### src/rtl/av_regs_arbiter_if.sv
// av_regs_arbiter_if: requester command/response bundle plus the Avalon-MM register-port signals
interface av_regs_arbiter_if #(
  parameter int NREQ = 2,
  parameter int DW   = 32,
  parameter int AW   = 16
);
  logic [NREQ-1:0]                 req_valid_i;
  logic [NREQ-1:0]                 req_write_i;
  logic [NREQ-1:0][AW-1:0]         req_address_i;
  logic [NREQ-1:0][DW/8-1:0]       req_byteenable_i;
  logic [NREQ-1:0][DW-1:0]         req_writedata_i;
  logic [NREQ-1:0]                 req_ready_o;
  logic [NREQ-1:0]                 rsp_valid_o;
  logic [DW-1:0]                   rsp_readdata_o;
  logic [NREQ-1:0]                 rsp_err_o;
  logic [AW-1:0]                   m_address_o;
  logic [DW/8-1:0]                 m_byteenable_o;
  logic                            m_read_o;
  logic                            m_write_o;
  logic [DW-1:0]                   m_writedata_o;
  logic [DW-1:0]                   m_readdata_i;
  modport slave (
    input  req_valid_i, req_write_i, req_address_i, req_byteenable_i, req_writedata_i, m_readdata_i,
    output req_ready_o, rsp_valid_o, rsp_readdata_o, rsp_err_o,
           m_address_o, m_byteenable_o, m_read_o, m_write_o, m_writedata_o
  );
  modport master (
    output req_valid_i, req_write_i, req_address_i, req_byteenable_i, req_writedata_i, m_readdata_i,
    input  req_ready_o, rsp_valid_o, rsp_readdata_o, rsp_err_o,
           m_address_o, m_byteenable_o, m_read_o, m_write_o, m_writedata_o
  );
endinterface

### src/rtl/av_regs_arbiter.sv
// av_regs_arbiter: round-robin sharing of one Avalon-MM register port; AV_REGS_ARB_ADDR_CHECK_EN enables range checking
module av_regs_arbiter #(
  parameter int          NREQ     = 2,
  parameter int          DW       = 32,
  parameter int          AW       = 16,
  parameter int unsigned REGS_NUM = 2
) (
  input  logic             clk_i,
  input  logic             reset_i,
  av_regs_arbiter_if.slave bus
);
  localparam int GW = (NREQ > 1) ? $clog2(NREQ) : 1;
`ifdef AV_REGS_ARB_ADDR_CHECK_EN
  localparam bit CHK = 1'b1;
`else
  localparam bit CHK = 1'b0;
`endif
  typedef enum logic [1:0] {IDLE, ISSUE, RD_WAIT} state_t;
  state_t          r_state, w_next;
  logic [GW-1:0]   r_last, r_gnt, w_grant, w_idx;
  logic            w_any, w_oor, w_wr;
  logic            r_wr, r_err, r_read, r_write;
  logic [AW-1:0]   r_addr;
  logic [DW/8-1:0] r_be;
  logic [DW-1:0]   r_wdata, r_rdata;
  logic [NREQ-1:0] r_ready, r_rvalid, r_rerr;
  // Scan downward so the requester closest after last_grant is the final assignment.
  always_comb begin
    w_any   = |bus.req_valid_i;
    w_grant = r_last;
    w_idx   = r_last;
    for (int i = NREQ; i >= 1; i--) begin
      w_idx = GW'((int'(r_last) + i) % NREQ);
      w_grant = bus.req_valid_i[w_idx] ? w_idx : w_grant;
    end
    w_wr   = bus.req_write_i[w_grant];
    w_oor  = CHK && (bus.req_address_i[w_grant] >= AW'(REGS_NUM));
    w_next = (r_state == IDLE) ? (w_any ? ISSUE : IDLE) :
             (r_state == ISSUE && !r_wr) ? RD_WAIT : IDLE;
  end
  always_ff @(posedge clk_i)
    r_state <= reset_i ? IDLE : w_next;
  always_ff @(posedge clk_i) begin
    if (reset_i) begin
      r_last   <= GW'(NREQ - 1);
      r_gnt    <= '0;
      r_wr     <= 1'b0;
      r_err    <= 1'b0;
      r_read   <= 1'b0;
      r_write  <= 1'b0;
      r_addr   <= '0;
      r_be     <= '0;
      r_wdata  <= '0;
      r_rdata  <= '0;
      r_ready  <= '0;
      r_rvalid <= '0;
      r_rerr   <= '0;
    end else begin
      r_ready  <= '0;
      r_rvalid <= '0;
      r_rerr   <= '0;
      r_read   <= 1'b0;
      r_write  <= 1'b0;
      if (r_state == IDLE && w_any) begin
        r_gnt            <= w_grant;
        r_last           <= w_grant;
        r_wr             <= w_wr;
        r_err            <= w_oor;
        r_addr           <= bus.req_address_i[w_grant];
        r_be             <= bus.req_byteenable_i[w_grant];
        r_wdata          <= bus.req_writedata_i[w_grant];
        r_ready[w_grant] <= 1'b1;
        r_rerr[w_grant]  <= w_oor && w_wr;
        r_read           <= !w_wr && !w_oor;
        r_write          <= w_wr && !w_oor;
      end
      if (r_state == RD_WAIT) begin
        r_rvalid[r_gnt] <= 1'b1;
        r_rerr[r_gnt]   <= r_err;
        r_rdata         <= r_err ? '0 : bus.m_readdata_i;
      end
    end
  end
  assign bus.req_ready_o    = r_ready;
  assign bus.rsp_valid_o    = r_rvalid;
  assign bus.rsp_readdata_o = r_rdata;
  assign bus.rsp_err_o      = r_rerr;
  assign bus.m_address_o    = r_addr;
  assign bus.m_byteenable_o = r_be;
  assign bus.m_read_o       = r_read;
  assign bus.m_write_o      = r_write;
  assign bus.m_writedata_o  = r_wdata;
endmodule
### src/flat_wrapper.sv
// flat-port wrapper written by rule: the top's interface ports become plain ports
module av_regs_arbiter_flat 
#(
  parameter int          NREQ     = 2,
  parameter int          DW       = 32,
  parameter int          AW       = 16,
  parameter int unsigned REGS_NUM = 2
)
  (clk_i, reset_i, bus_req_valid_i, bus_req_write_i, bus_req_address_i, bus_req_byteenable_i, bus_req_writedata_i, bus_m_readdata_i, bus_req_ready_o, bus_rsp_valid_o, bus_rsp_readdata_o, bus_rsp_err_o, bus_m_address_o, bus_m_byteenable_o, bus_m_read_o, bus_m_write_o, bus_m_writedata_o);
  av_regs_arbiter_if #(.NREQ(NREQ), .DW(DW), .AW(AW)) bus_i ();
  input  logic clk_i;
  input  logic reset_i;
  input wire logic [$bits(bus_i.req_valid_i)-1:0] bus_req_valid_i;
  input wire logic [$bits(bus_i.req_write_i)-1:0] bus_req_write_i;
  input wire logic [$bits(bus_i.req_address_i)-1:0] bus_req_address_i;
  input wire logic [$bits(bus_i.req_byteenable_i)-1:0] bus_req_byteenable_i;
  input wire logic [$bits(bus_i.req_writedata_i)-1:0] bus_req_writedata_i;
  input wire logic [$bits(bus_i.m_readdata_i)-1:0] bus_m_readdata_i;
  output wire logic [$bits(bus_i.req_ready_o)-1:0] bus_req_ready_o;
  output wire logic [$bits(bus_i.rsp_valid_o)-1:0] bus_rsp_valid_o;
  output wire logic [$bits(bus_i.rsp_readdata_o)-1:0] bus_rsp_readdata_o;
  output wire logic [$bits(bus_i.rsp_err_o)-1:0] bus_rsp_err_o;
  output wire logic [$bits(bus_i.m_address_o)-1:0] bus_m_address_o;
  output wire logic [$bits(bus_i.m_byteenable_o)-1:0] bus_m_byteenable_o;
  output wire logic [$bits(bus_i.m_read_o)-1:0] bus_m_read_o;
  output wire logic [$bits(bus_i.m_write_o)-1:0] bus_m_write_o;
  output wire logic [$bits(bus_i.m_writedata_o)-1:0] bus_m_writedata_o;
  assign bus_i.req_valid_i = bus_req_valid_i;
  assign bus_i.req_write_i = bus_req_write_i;
  assign bus_i.req_address_i = bus_req_address_i;
  assign bus_i.req_byteenable_i = bus_req_byteenable_i;
  assign bus_i.req_writedata_i = bus_req_writedata_i;
  assign bus_i.m_readdata_i = bus_m_readdata_i;
  assign bus_req_ready_o = bus_i.req_ready_o;
  assign bus_rsp_valid_o = bus_i.rsp_valid_o;
  assign bus_rsp_readdata_o = bus_i.rsp_readdata_o;
  assign bus_rsp_err_o = bus_i.rsp_err_o;
  assign bus_m_address_o = bus_i.m_address_o;
  assign bus_m_byteenable_o = bus_i.m_byteenable_o;
  assign bus_m_read_o = bus_i.m_read_o;
  assign bus_m_write_o = bus_i.m_write_o;
  assign bus_m_writedata_o = bus_i.m_writedata_o;
  av_regs_arbiter #(.NREQ(NREQ), .DW(DW), .AW(AW), .REGS_NUM(REGS_NUM)) u_core (.clk_i(clk_i), .reset_i(reset_i), .bus(bus_i));
endmodule
### config.mk
export PLATFORM = asap7
export DESIGN_NAME = av_regs_arbiter_flat
export DESIGN_NICKNAME = d
export VERILOG_FILES = /design/src/rtl/av_regs_arbiter_if.sv /design/src/rtl/av_regs_arbiter.sv /design/src/flat_wrapper.sv
export SDC_FILE = /design/constraint.sdc
export NUM_CORES = 1
export LEC_CHECK = 0
export BUFFER_PORTS_ARGS = -buffer_cell BUFx2_ASAP7_75t_R
export CAP_MARGIN = 20
export CORE_MARGIN = 1.5
export CORE_UTILIZATION = 46
export CORNER = BC
export DETAILED_ROUTE_END_ITERATION = 8
export GPL_TIMING_DRIVEN = 0
export MAX_ROUTING_LAYER = M5
export PLACE_DENSITY = 0.91
export SYNTH_ARGS = -nofsm -noshare
export SYNTH_HDL_FRONTEND = slang
export SYNTH_SLANG_ARGS = --single-unit
### constraint.sdc
# times in ps, capacitances in fF
create_clock -name clk_i -period 240 [get_ports clk_i]
set_clock_uncertainty 20 [all_clocks]
set_input_delay 48 -clock clk_i [delete_from_list [all_inputs] [get_ports clk_i]]
set_output_delay 48 -clock clk_i [all_outputs]
set_load 1 [all_outputs]
==> results of run 1 <==
==> layout make-up <==
type | count | area [um2] | share of cell area [%]
inverter | 98 | 4.32 | 5.35
clock buffer | 14 | 1.53 | 1.90
tie | 2 | 0.0875 | 0.108
sequential | 95 | 27.7 | 34.3
multi-input combinational | 163 | 19.4 | 24.0
buffer | 32 | 2.77 | 3.43
timing repair buffer | 311 | 22.7 | 28.1
tap | 78 | 2.27 | 2.82
==> worst reg2reg max path, delay by kind of cell, from the launching register on <==
| kind | cells | stage delay [ps] |
|---|---|---|
| flip-flops | 1 | 40 |
| AND/OR/NAND/NOR | 1 | 26 |
| AO/OA/AOI/OAI | 2 | 53 |
| buffers and inverters | 3 | 62 |
==> what timing repair did <==
| action | in CTS | in global routing |
|---|---|---|
| endpoints found under the hold margin | 41 | 0 |
| hold buffers | 80 | 0 |
| resized for setup | 0 | 0 |
==> layout by cell type, fill, tap and decap left out, types with 2 or more instances in the layout <==
cell type,n
AO22x1,14
INVx1,97
DFFHQNx1,95
AND2x2,2
AND3x1,16
BUFx4,9
BUFx4f,2
AOI21x1,2
BUFx2,335
TIELOx1,2
BUFx6f,5
AO21x1,15
OR3x1,33
OA211x2,34
NAND2x1,3
AO222x2,39
BUFx3,5
==> path summary, 6_finish.rpt <==
path,from,endpoint,slack (ps),cells past startpoint
min,bus_req_address_i[0],u_core.bus.m_address_o[0]$_SDFFE_PP0P_,4,3
min reg2reg,u_core.r_wr$_SDFFE_PP0P_,u_core.r_state[1]$_SDFF_PP0_,18,1
max,u_core.r_state[1]$_SDFF_PP0_,u_core.bus.m_writedata_o[25]$_SDFFE_PP0P_,33,6
max reg2reg,u_core.r_state[1]$_SDFF_PP0_,u_core.bus.m_writedata_o[25]$_SDFFE_PP0P_,33,6
==> per-stage QoR <==
step	util, %	std cells	instance area [um2]
4_1_cts	71.0	793	80.7
3_3_place_gp	64.5	699	73.4
2_1_floorplan	-	390	54.3
5_1_grt	71.0	793	80.7
3_5_place_dp	64.5	699	73.4
6_report	71.0	793	80.7
==> report_power, final <==
group / switching (W) / internal [W]
combinational: 0.000153 / 0.000205
sequential: 0.0000168 / 0.000675
clock: 0.000186 / 0.000149
==> sequential cells by signal, summed over array words and instances, names as in the netlist <==
register and cells:
u_core.bus.m_writedata_o 32, u_core.bus.rsp_readdata_o 32, u_core.bus.m_address_o 16, u_core.bus.m_byteenable_o 4
u_core.bus.req_ready_o 2, u_core.bus.rsp_valid_o 2, u_core.r_state 2, u_core.bus.m_read_o 1
u_core.bus.m_write_o 1, u_core.r_gnt 1, u_core.r_last 1, u_core.r_wr 1
==> routing by layer <==
metal	vias to the layer above	part of all wire (%)	track usage (%)
M1	2003	-	-
M2	2661	33	20.6
M3	482	45	20.2
M4	155	13	5.26
M5	0	9.7	6.51
M6	0	0	-
M7	-	0	-
==> cell usage after synthesis, drive strengths merged <==
master and count:
BUF 32, OR3 33, OA211 34, AOI21 2, NOR2 1, AND3 17
OR2 1, AO222 39, INV 98, AO22 14, AO21 15, OA21 1
AND2 2, AND4 1, TIELO 1, DFFHQN 95, NAND2 3
==> kinds of logic after synthesis <==
group                  synth area share (%)
AO/OA/AOI/OAI                          26.3
other                                0.0807
flip-flops                             51.1
AND/OR/NAND/NOR                        9.41
buffers and inverters                  13.1
==> summary.md, run 1 <==
| Metric | Value |
|---|---|
| Synth top area share | 51.1% |
| Final count of negative-setup-slack endpoints | 0 |
| Synth-to-Final Area Change | 48.9% |
| Share of cells above drive strength 1 | 61.0% |
| Peak VDD IR | 9.87 mV |
| Root Driver | BUFx4 |
| Ys Warns | 1 |
| Rows | 39 |
| Tot Pwr | 0.00138 W |
| Die Ht | 13.9 um |
| Final Slew Violations | 0 |
| Netlist cell types | 21 |
| Setup Slack @ Placement | 29.9 ps |
| Longest Clk Path Bufs | 2 |
| Die area | 192 um2 |
| Vias in the first global route | 5186 |
| Initial drt markers | 132 |
| IO Pins | 234 |
| Detailed Place HPWL | 1290 um |
| Startpoint class of the critical path | flop |
| Yosys reg bits | 95 |
| Crit path max fanout | 10 |
| Starting Density | 47.7% |
| FMAX | 4830 MHz |
| Largest net degree at the start of global routing | 14 |
| Area leader, netlist | DFFHQNx1 |
| CP Data Required Time | 261 ps |
| Setup tns final | 0 ps |
| Max cap viols | 0 |
| Routed M2 length | 560 um |
| Routed WL per cell | 2.17 um |
| Antenna Nets Post-Route | 0 |
| Data arrival, critical path | 228 ps |
| CTS tree | built |
| Total grt overflow | 0 |
| CP max stage cell | DFFHQNx1 |
| Skew-Pair Late Insertion Delay | 47 ps |
| DRC viols | 0 |
| Delay-heaviest family, CP | buffers and inverters |
| H-tree depth | 3 |
| IO buf count | 231 |
| Fill cell count | 530 |
| Worst rel slew slack | 83.3% |
| Leak Pwr | 49.2 nW |
| Area of the core | 114 um2 |
| PwrDens | 17100 mW/mm2 |
| Top cells by area, synth | DFFHQNx1 (51%), AO222x2 (13%), INVx1 (7.8%) |
| DR vias | 5301 |
| Mean Syn Cell Area | 0.139 um2 |
| Worst-path clk slew | 19 ps |
| Tmin final | 207 ps |
| Least-Margin Pin Slew | 53.4 ps |
| Cell Chain, Critical Path | BUFx6f > OA211x2 > NOR2x1 > BUFx2 > AO222x2 > BUFx2 |
| Biggest cell delay along the critical path | 40 ps |
| Num CTS Buffers | 9 |
| # Post-CTS Setup Buffers | 0 |
| Sequential share of the synthesized area | 51.1% |
| Fin. Hold Viols | 0 |
| Synthesized area | 54.2 um2 |
| Worst path bufs/invs | 3 |
| Die width | 13.9 um |
| DR WL M3 | 772 um |
| DRT Pass-1 Iters | 4 |
| WL M4 | 219 um |
| Global-route wire length before repair | 2610 um |
| CP endpoint kind | flop |
| Outcome | finished, final reports clean |
| Total GRT Usage | 13.8% |
| Final nets | 854 |
| WL final | 1720 um |
| Sinks on the clock net | 95 |
| Final period utilization | 86.2% |
| Min setup slack post-route | 33.2 ps |
| Via density | 6.68 |
| RePlAce Congestion | 0.604 |
| Number of diodes | 0 |
| Cells after synthesis | 389 |
| Crit Path Class | flop to flop |
| Most used cell, CP | BUFx2 |
| Worst hold slack | 4.02 ps |
| Min-Delay Path Class | primary input to flop |
| RSZ-0062 raised after global routing | no |
Note: power is estimated with default switching activity, not from simulation.
==> inputs of run 2 (changes only) <==
Settings changed: CORE_UTILIZATION 46 to 42, PLACE_DENSITY 0.91 to 0.88.
Clock period 240 ps to 180 ps, I/O delays scaled along.
==> run 2 against run 1 <==
  * Combinational power rose by 48%
  * Die area increased by 7.4%
  * Critical path depth down 1
  * Sequential cell count unchanged
  * Sequential share of layout area down 3.3 points
  * Clock power up 37%
  * Register-to-register slack lost 36 ps
  * Critical path type unchanged
  * Sequential power is 33% higher
  * Non-clock buffer count is 109 higher
  * Highest routed layer unchanged
  * The flow now finishes with violations (negative setup slack)
==> summary.md, run 2 (synthesized netlist as in run 1, its figures left out) <==
| Metric | Value |
|---|---|
| Routed M2 length | 599 um |
| Worst-path clk slew | 20 ps |
| Most frequent cells in the layout | BUFx2 (436), INVx1 (97), DFFHQNx1 (95) |
| Cell Chain, Critical Path | BUFx6f > AND3x2 > OA211x2 > BUFx6f > AO222x2 |
| Post-DP Area | 73.6 um2 |
| Root Driver | BUFx4 |
| Die width | 14.4 um |
| Total grt overflow | 0 |
| Largest net degree at the start of global routing | 14 |
| WL M4 | 262 um |
| Sinks on the clock net | 95 |
| Synth-to-Final Area Change | 64.5% |
| Most used cell, CP | BUFx6f |
| RSZ-0062 raised after global routing | yes |
| DRT Pass-1 Iters | 4 |
| Min-Delay Path Class | primary input to flop |
| Crit Path Class | flop to flop |
| Min-delay src | bus_m_readdata_i[18] |
| Area of the core | 126 um2 |
| Data arrival, critical path | 210 ps |
| CP max stage cell | DFFHQNx1 |
| Worst path bufs/invs | 2 |
| Leak Pwr | 54.2 nW |
| IO buf count | 231 |
| Final period utilization | 101% |
| Final Cell Area | 89.2 um2 |
| Final nets | 963 |
| Delay-heaviest family, CP | compound AO/OA/AOI/OAI gates |
| CP endpoint kind | flop |
| Number of diodes | 0 |
| Antenna Nets Post-Route | 0 |
| CTS tree | built |
| Final count of negative-setup-slack endpoints | 32 |
| Min setup slack post-route | -2.57 ps |
| IO Pins | 234 |
| FMAX | 5480 MHz |
| Outcome | finished with violations |
| Initial drt markers | 144 |
| Rows | 41 |
| Final Core Density | 71.0% |
| Non-Filler Instances | 906 |
| Max cap viols | 0 |
| Num CTS Buffers | 9 |
| WL final | 2060 um |
| Crit path max fanout | 10 |
| Via density | 6.59 |
| Starting Density | 43.2% |
| Crit. Startpoint | u_core.r_state[1]$_SDFF_PP0_ |
| Violated checks | negative setup slack |
| Total GRT Usage | 14.3% |
| Routed WL per cell | 2.27 um |
| Detailed Place HPWL | 1280 um |
| Global-route wire length before repair | 2860 um |
| Final Slew Violations | 0 |
| PwrDens | 21400 mW/mm2 |
| Least-Margin Pin Slew | 34.7 ps |
| Tmin final | 183 ps |
| DR WL M3 | 987 um |
| Skew-Pair Late Insertion Delay | 48 ps |
| RePlAce Congestion | 0.616 |
| Most common cell after layout, fill and taps aside | BUFx2 |
| DRC viols | 0 |
| Die area | 206 um2 |
| Vias in the first global route | 5674 |
| Startpoint class of the critical path | flop |
| Placed Cells | 703 |
| Die Ht | 14.4 um |
| Fin. Hold Viols | 0 |
| Worst rel slew slack | 89.2% |
| H-tree depth | 3 |
| Biggest cell delay along the critical path | 40 ps |
| DR vias | 5971 |
| R2r startpoint | u_core.r_state[1]$_SDFF_PP0_ |
| Longest Clk Path Bufs | 2 |
| Peak VDD IR | 8.29 mV |
| CP Data Required Time | 207 ps |
| Share of cells above drive strength 1 | 66.7% |
-- run 2: repair_timing --
| item | 4_1_cts | 5_1_grt |
|---|---|---|
| pin swaps | 2 | 0 |
| gates resized for setup | 9 | 1 |
| hold endpoints to repair | 56 | 26 |
| gates cloned | 0 | 0 |
| setup buffers | 2 | 0 |
| setup endpoints to repair | 50 | 74 |
| hold buffers | 146 | 41 |
-- run 2: cell type report --
type / count / area [um2]
clock buffers: 14 / 1.53
plain buffers: 32 / 2.89
flip-flops and latches: 95 / 27.7
tie cells: 2 / 0.0875
repair buffers: 420 / 30.6
fillers: 516 / 36.3
multi-input cells: 163 / 19.6
inverters: 98 / 4.32
well taps: 82 / 2.39
-- run 2: worst register-to-register path, stage by stage (launching register included) --
cell      delay [ps]
DFFHQNx1          40
BUFx6f            17
AND3x2            16
OA211x2           36
BUFx6f            20
AO222x2           33
-- run 2: final timing paths --
kind                                                 to  slack, ps  cells after the start
max             u_core.bus.m_address_o[11]$_SDFFE_PP0P_         -3                      5
min          u_core.bus.rsp_readdata_o[18]$_SDFFE_PP0P_          3                      3
max reg2reg     u_core.bus.m_address_o[11]$_SDFFE_PP0P_         -3                      5
min reg2reg                u_core.r_state[1]$_SDFF_PP0_         15                      1
-- run 2: routing by layer --
layer / up-vias / share of wire, % / global-route usage, %
M1: 2221 / - / -
M2: 2987 / 29 / 19.1
M3: 579 / 48 / 22.0
M4: 184 / 13 / 5.14
M5: 0 / 10 / 8.04
M6: 0 / 0 / -
M7: - / 0 / -
-- run 2: power breakdown --
part	internal, W	switching [W]
Sequential	0.000900	0.0000233
Clock	0.000198	0.000258
Combinational	0.000305	0.000226
-- run 2: per-stage QoR --
stage	setup TNS, ps	hold WS, ps	setup slack [ps]	power [W]
detailed placement	-1013	18.1	-20.9	0.00137
finish	-39.3	2.70	-2.57	0.00191
global route	-205	0.162	-5.47	0.00195
floorplan	0	15.4	2.10	0.00119
CTS	-3.46	-16.6	-0.721	0.00187
global placement	-927	17.8	-20.7	0.00136
==> inputs of run 3 (changes only) <==
Settings changed: ABC_AREA from default to 1, CORE_UTILIZATION 42 to 46, PLACE_DENSITY 0.88 to 0.89.
==> run 3 against run 2 <==
  * The run now ends clean
  * Clock power is 20% higher
  * Sequential cell count is the same
  * Count of clock-buffer cells in the layout down 3
  * First-iteration DRC count shrank 30%
  * Largest cell class unchanged
  * Worst hold slack worse by 0.81 ps
  * Critical path type unchanged
  * Design area increased by 30%
  * Final cell count up 35%
  * Global-route usage is 0.30 points higher
  * Setup slack improved by 2.8 ps
==> summary.md, run 3 <==
| Metric | Value |
|---|---|
| Most common cell in the netlist | INVx1 |
| FF-to-FF setup slack | 0.2 ps |
| Skew-Pair Late Insertion Delay | 50 ps |
| Routed WL per cell | 1.95 um |
| Routed M2 length | 791 um |
| Antenna Nets Post-Route | 0 |
| Synth top area share | 36.6% |
| Yosys reg bits | 95 |
| Min-Delay Path Class | primary input to flop |
| Vias in the first global route | 7196 |
| Largest net degree at the start of global routing | 20 |
| Cells after synthesis | 659 |
| Least-Margin Pin Slew | 55.9 ps |
| Crit path max fanout | 19 |
| RSZ-0062 raised after global routing | yes |
| Via density | 6.00 |
| Final period utilization | 99.9% |
| Final count of negative-setup-slack endpoints | 0 |
| Netlist cell types | 20 |
| Min setup slack post-route | 0.224 ps |
| FF-to-FF path depth | 6 |
| Initial drt markers | 101 |
| Commonest cells post-synth | INVx1 (180), AOI21x1 (118), DFFHQNx1 (95), OAI21x1 (68), OA21x2 (64) |
| Crit. Startpoint | u_core.r_last$_SDFFE_PP1P_ |
| Ys Warns | 1 |
| Global-route wire length before repair | 3570 um |
| Number of diodes | 0 |
| Share of cells above drive strength 1 | 53.1% |
| DRC viols | 0 |
| Final Slew Violations | 0 |
| Most common cell after layout, fill and taps aside | BUFx2 |
| IO buf count | 230 |
| WL M4 | 244 um |
| Sequential share of the synthesized area | 36.6% |
| Sinks on the clock net | 95 |
| Die Ht | 15.8 um |
| CP Data Required Time | 198 ps |
| Setup Slack @ Placement | -19.4 ps |
| Longest Clk Path Bufs | 2 |
| Crit Path Class | flop to flop |
| R2r startpoint | u_core.r_last$_SDFFE_PP1P_ |
| Die area | 251 um2 |
| Area leader, netlist | DFFHQNx1 |
| Die width | 15.8 um |
| Num CTS Buffers | 9 |
| Fin. Hold Viols | 0 |
| Tmin final | 180 ps |
| PwrDens | 19900 mW/mm2 |
| Worst-path clk slew | 24 ps |
| Root Driver | BUFx4 |
| Starting Density | 46.6% |
| Total GRT Usage | 14.6% |
| Startpoint class of the critical path | flop |
| Mean Syn Cell Area | 0.115 um2 |
| Max cap viols | 0 |
| Primary FF master, synth | DFFHQNx1 |
| DR vias | 7352 |
| Leak Pwr | 67.5 nW |
| Peak VDD IR | 8.57 mV |
| Reg2reg end | u_core.bus.m_writedata_o[24]$_SDFFE_PP0P_ |
| Final nets | 1268 |
| Rows | 47 |
| Hold depth | 6 |
| Most frequent cells in the layout | BUFx2 (452), INVx1 (178), AOI21x1 (118) |
| CTS tree | built |
| Outcome | finished, final reports clean |
| Top cells by area, synth | DFFHQNx1 (37%), AOI21x1 (18%), OAI21x1 (10%) |
| Area of the core | 162 um2 |
| FMAX | 5560 MHz |
| Synth-to-Final Area Change | 53.2% |
| Setup tns final | 0 ps |
| WL final | 2390 um |
| Synthesized area | 75.7 um2 |
| H-tree depth | 3 |
| Total grt overflow | 0 |
| Min-delay src | bus_req_writedata_i[52] |
| IO Pins | 234 |
| Post-synth ARST share | 0% |
| Fill cell count | 741 |
| DR WL M3 | 1180 um |
| Hold EP | u_core.bus.m_writedata_o[20]$_SDFFE_PP0P_ |
| DRT Pass-1 Iters | 4 |
| Data arrival, critical path | 198 ps |
| CP endpoint kind | flop |
| Detailed Place HPWL | 1520 um |
| RePlAce Congestion | 0.633 |
| Worst rel slew slack | 82.5% |
[run 3: how the worst max path moves through the flow]
stage,to,slack (ps),cells after the start
5_1_grt,u_core.bus.m_writedata_o[18]$_SDFFE_PP0P_,-5,6
3_3_place_gp,u_core.bus.m_writedata_o[22]$_SDFFE_PP0P_,-19,7
4_1_cts,u_core.bus.rsp_readdata_o[19]$_SDFFE_PP0P_,-3,6
6_report,u_core.bus.m_writedata_o[24]$_SDFFE_PP0P_,0.2,6
3_5_place_dp,u_core.bus.m_writedata_o[24]$_SDFFE_PP0P_,-19,7
2_1_floorplan,u_core.bus.m_writedata_o[16]$_SDFFE_PP0P_,0.8,7
[run 3: cell families after synthesis]
group | after synthesis | synth area share, %
compound gates | 251 | 37.5
flops | 95 | 36.6
buf+inv | 227 | 15.3
simple gates | 85 | 10.6
other cells | 1 | 0.0578
[run 3: final cells by class]
class	count	area (um2)	area share, %
inverters	183	8.11	6.99
repair buffers	458	34.2	29.5
flip-flops and latches	95	27.7	23.9
clock buffers	11	1.43	1.23
well taps	94	2.74	2.36
plain buffers	41	3.98	3.43
tie cells	2	0.0875	0.0754
multi-input cells	336	36.8	31.7
clock inverters	5	0.991	0.855
[run 3: power by group]
group          total [W]  switching [W]  internal, W
Clock           0.000547       0.000318     0.000228
Combinational   0.000834       0.000439     0.000395
Sequential      0.000924      0.0000235     0.000901
[run 3: critical path, stage by stage (launching register included)]
cell	delay, ps
DFFHQNx2	48
BUFx3	17
NAND2x2	10
BUFx4f	26
AOI21x1	17
OAI21x1	10
AOI21x1	10
[run 3: per-stage QoR]
| step | instance area, um2 | total power [W] | utilization (%) | hold WS, ps | std cells |
|---|---|---|---|---|---|
| after floorplan | 76.1 | 0.00143 | - | 16.5 | 660 |
| after global placement | 95.6 | 0.00162 | 58.9 | 17.1 | 984 |
| after global routing | 116 | 0.00237 | 71.4 | 0.232 | 1225 |
| final | 116 | 0.00231 | 71.4 | 1.88 | 1225 |
| after CTS | 113 | 0.00225 | 69.4 | 0.0524 | 1197 |
| after detailed placement | 95.6 | 0.00163 | 58.9 | 17.2 | 984 |
[run 3: what timing repair did]
item,in CTS,in global routing
setup buffers,8,17
hold buffers,192,10
pin swaps,3,7
cloned,0,1
resized for setup,9,23
endpoints found under the hold margin,87,10
endpoints found under the setup margin,44,81
[run 3: layer usage]
layer / vias to the layer above / part of all wire, % / global-route usage [%]
M7: - / 0 / -
M6: 0 / 0 / -
M5: 0 / 7.4 / 4.86
M4: 162 / 10 / 3.80
M3: 486 / 49 / 23.9
M2: 3764 / 33 / 22.1
M1: 2940 / - / -
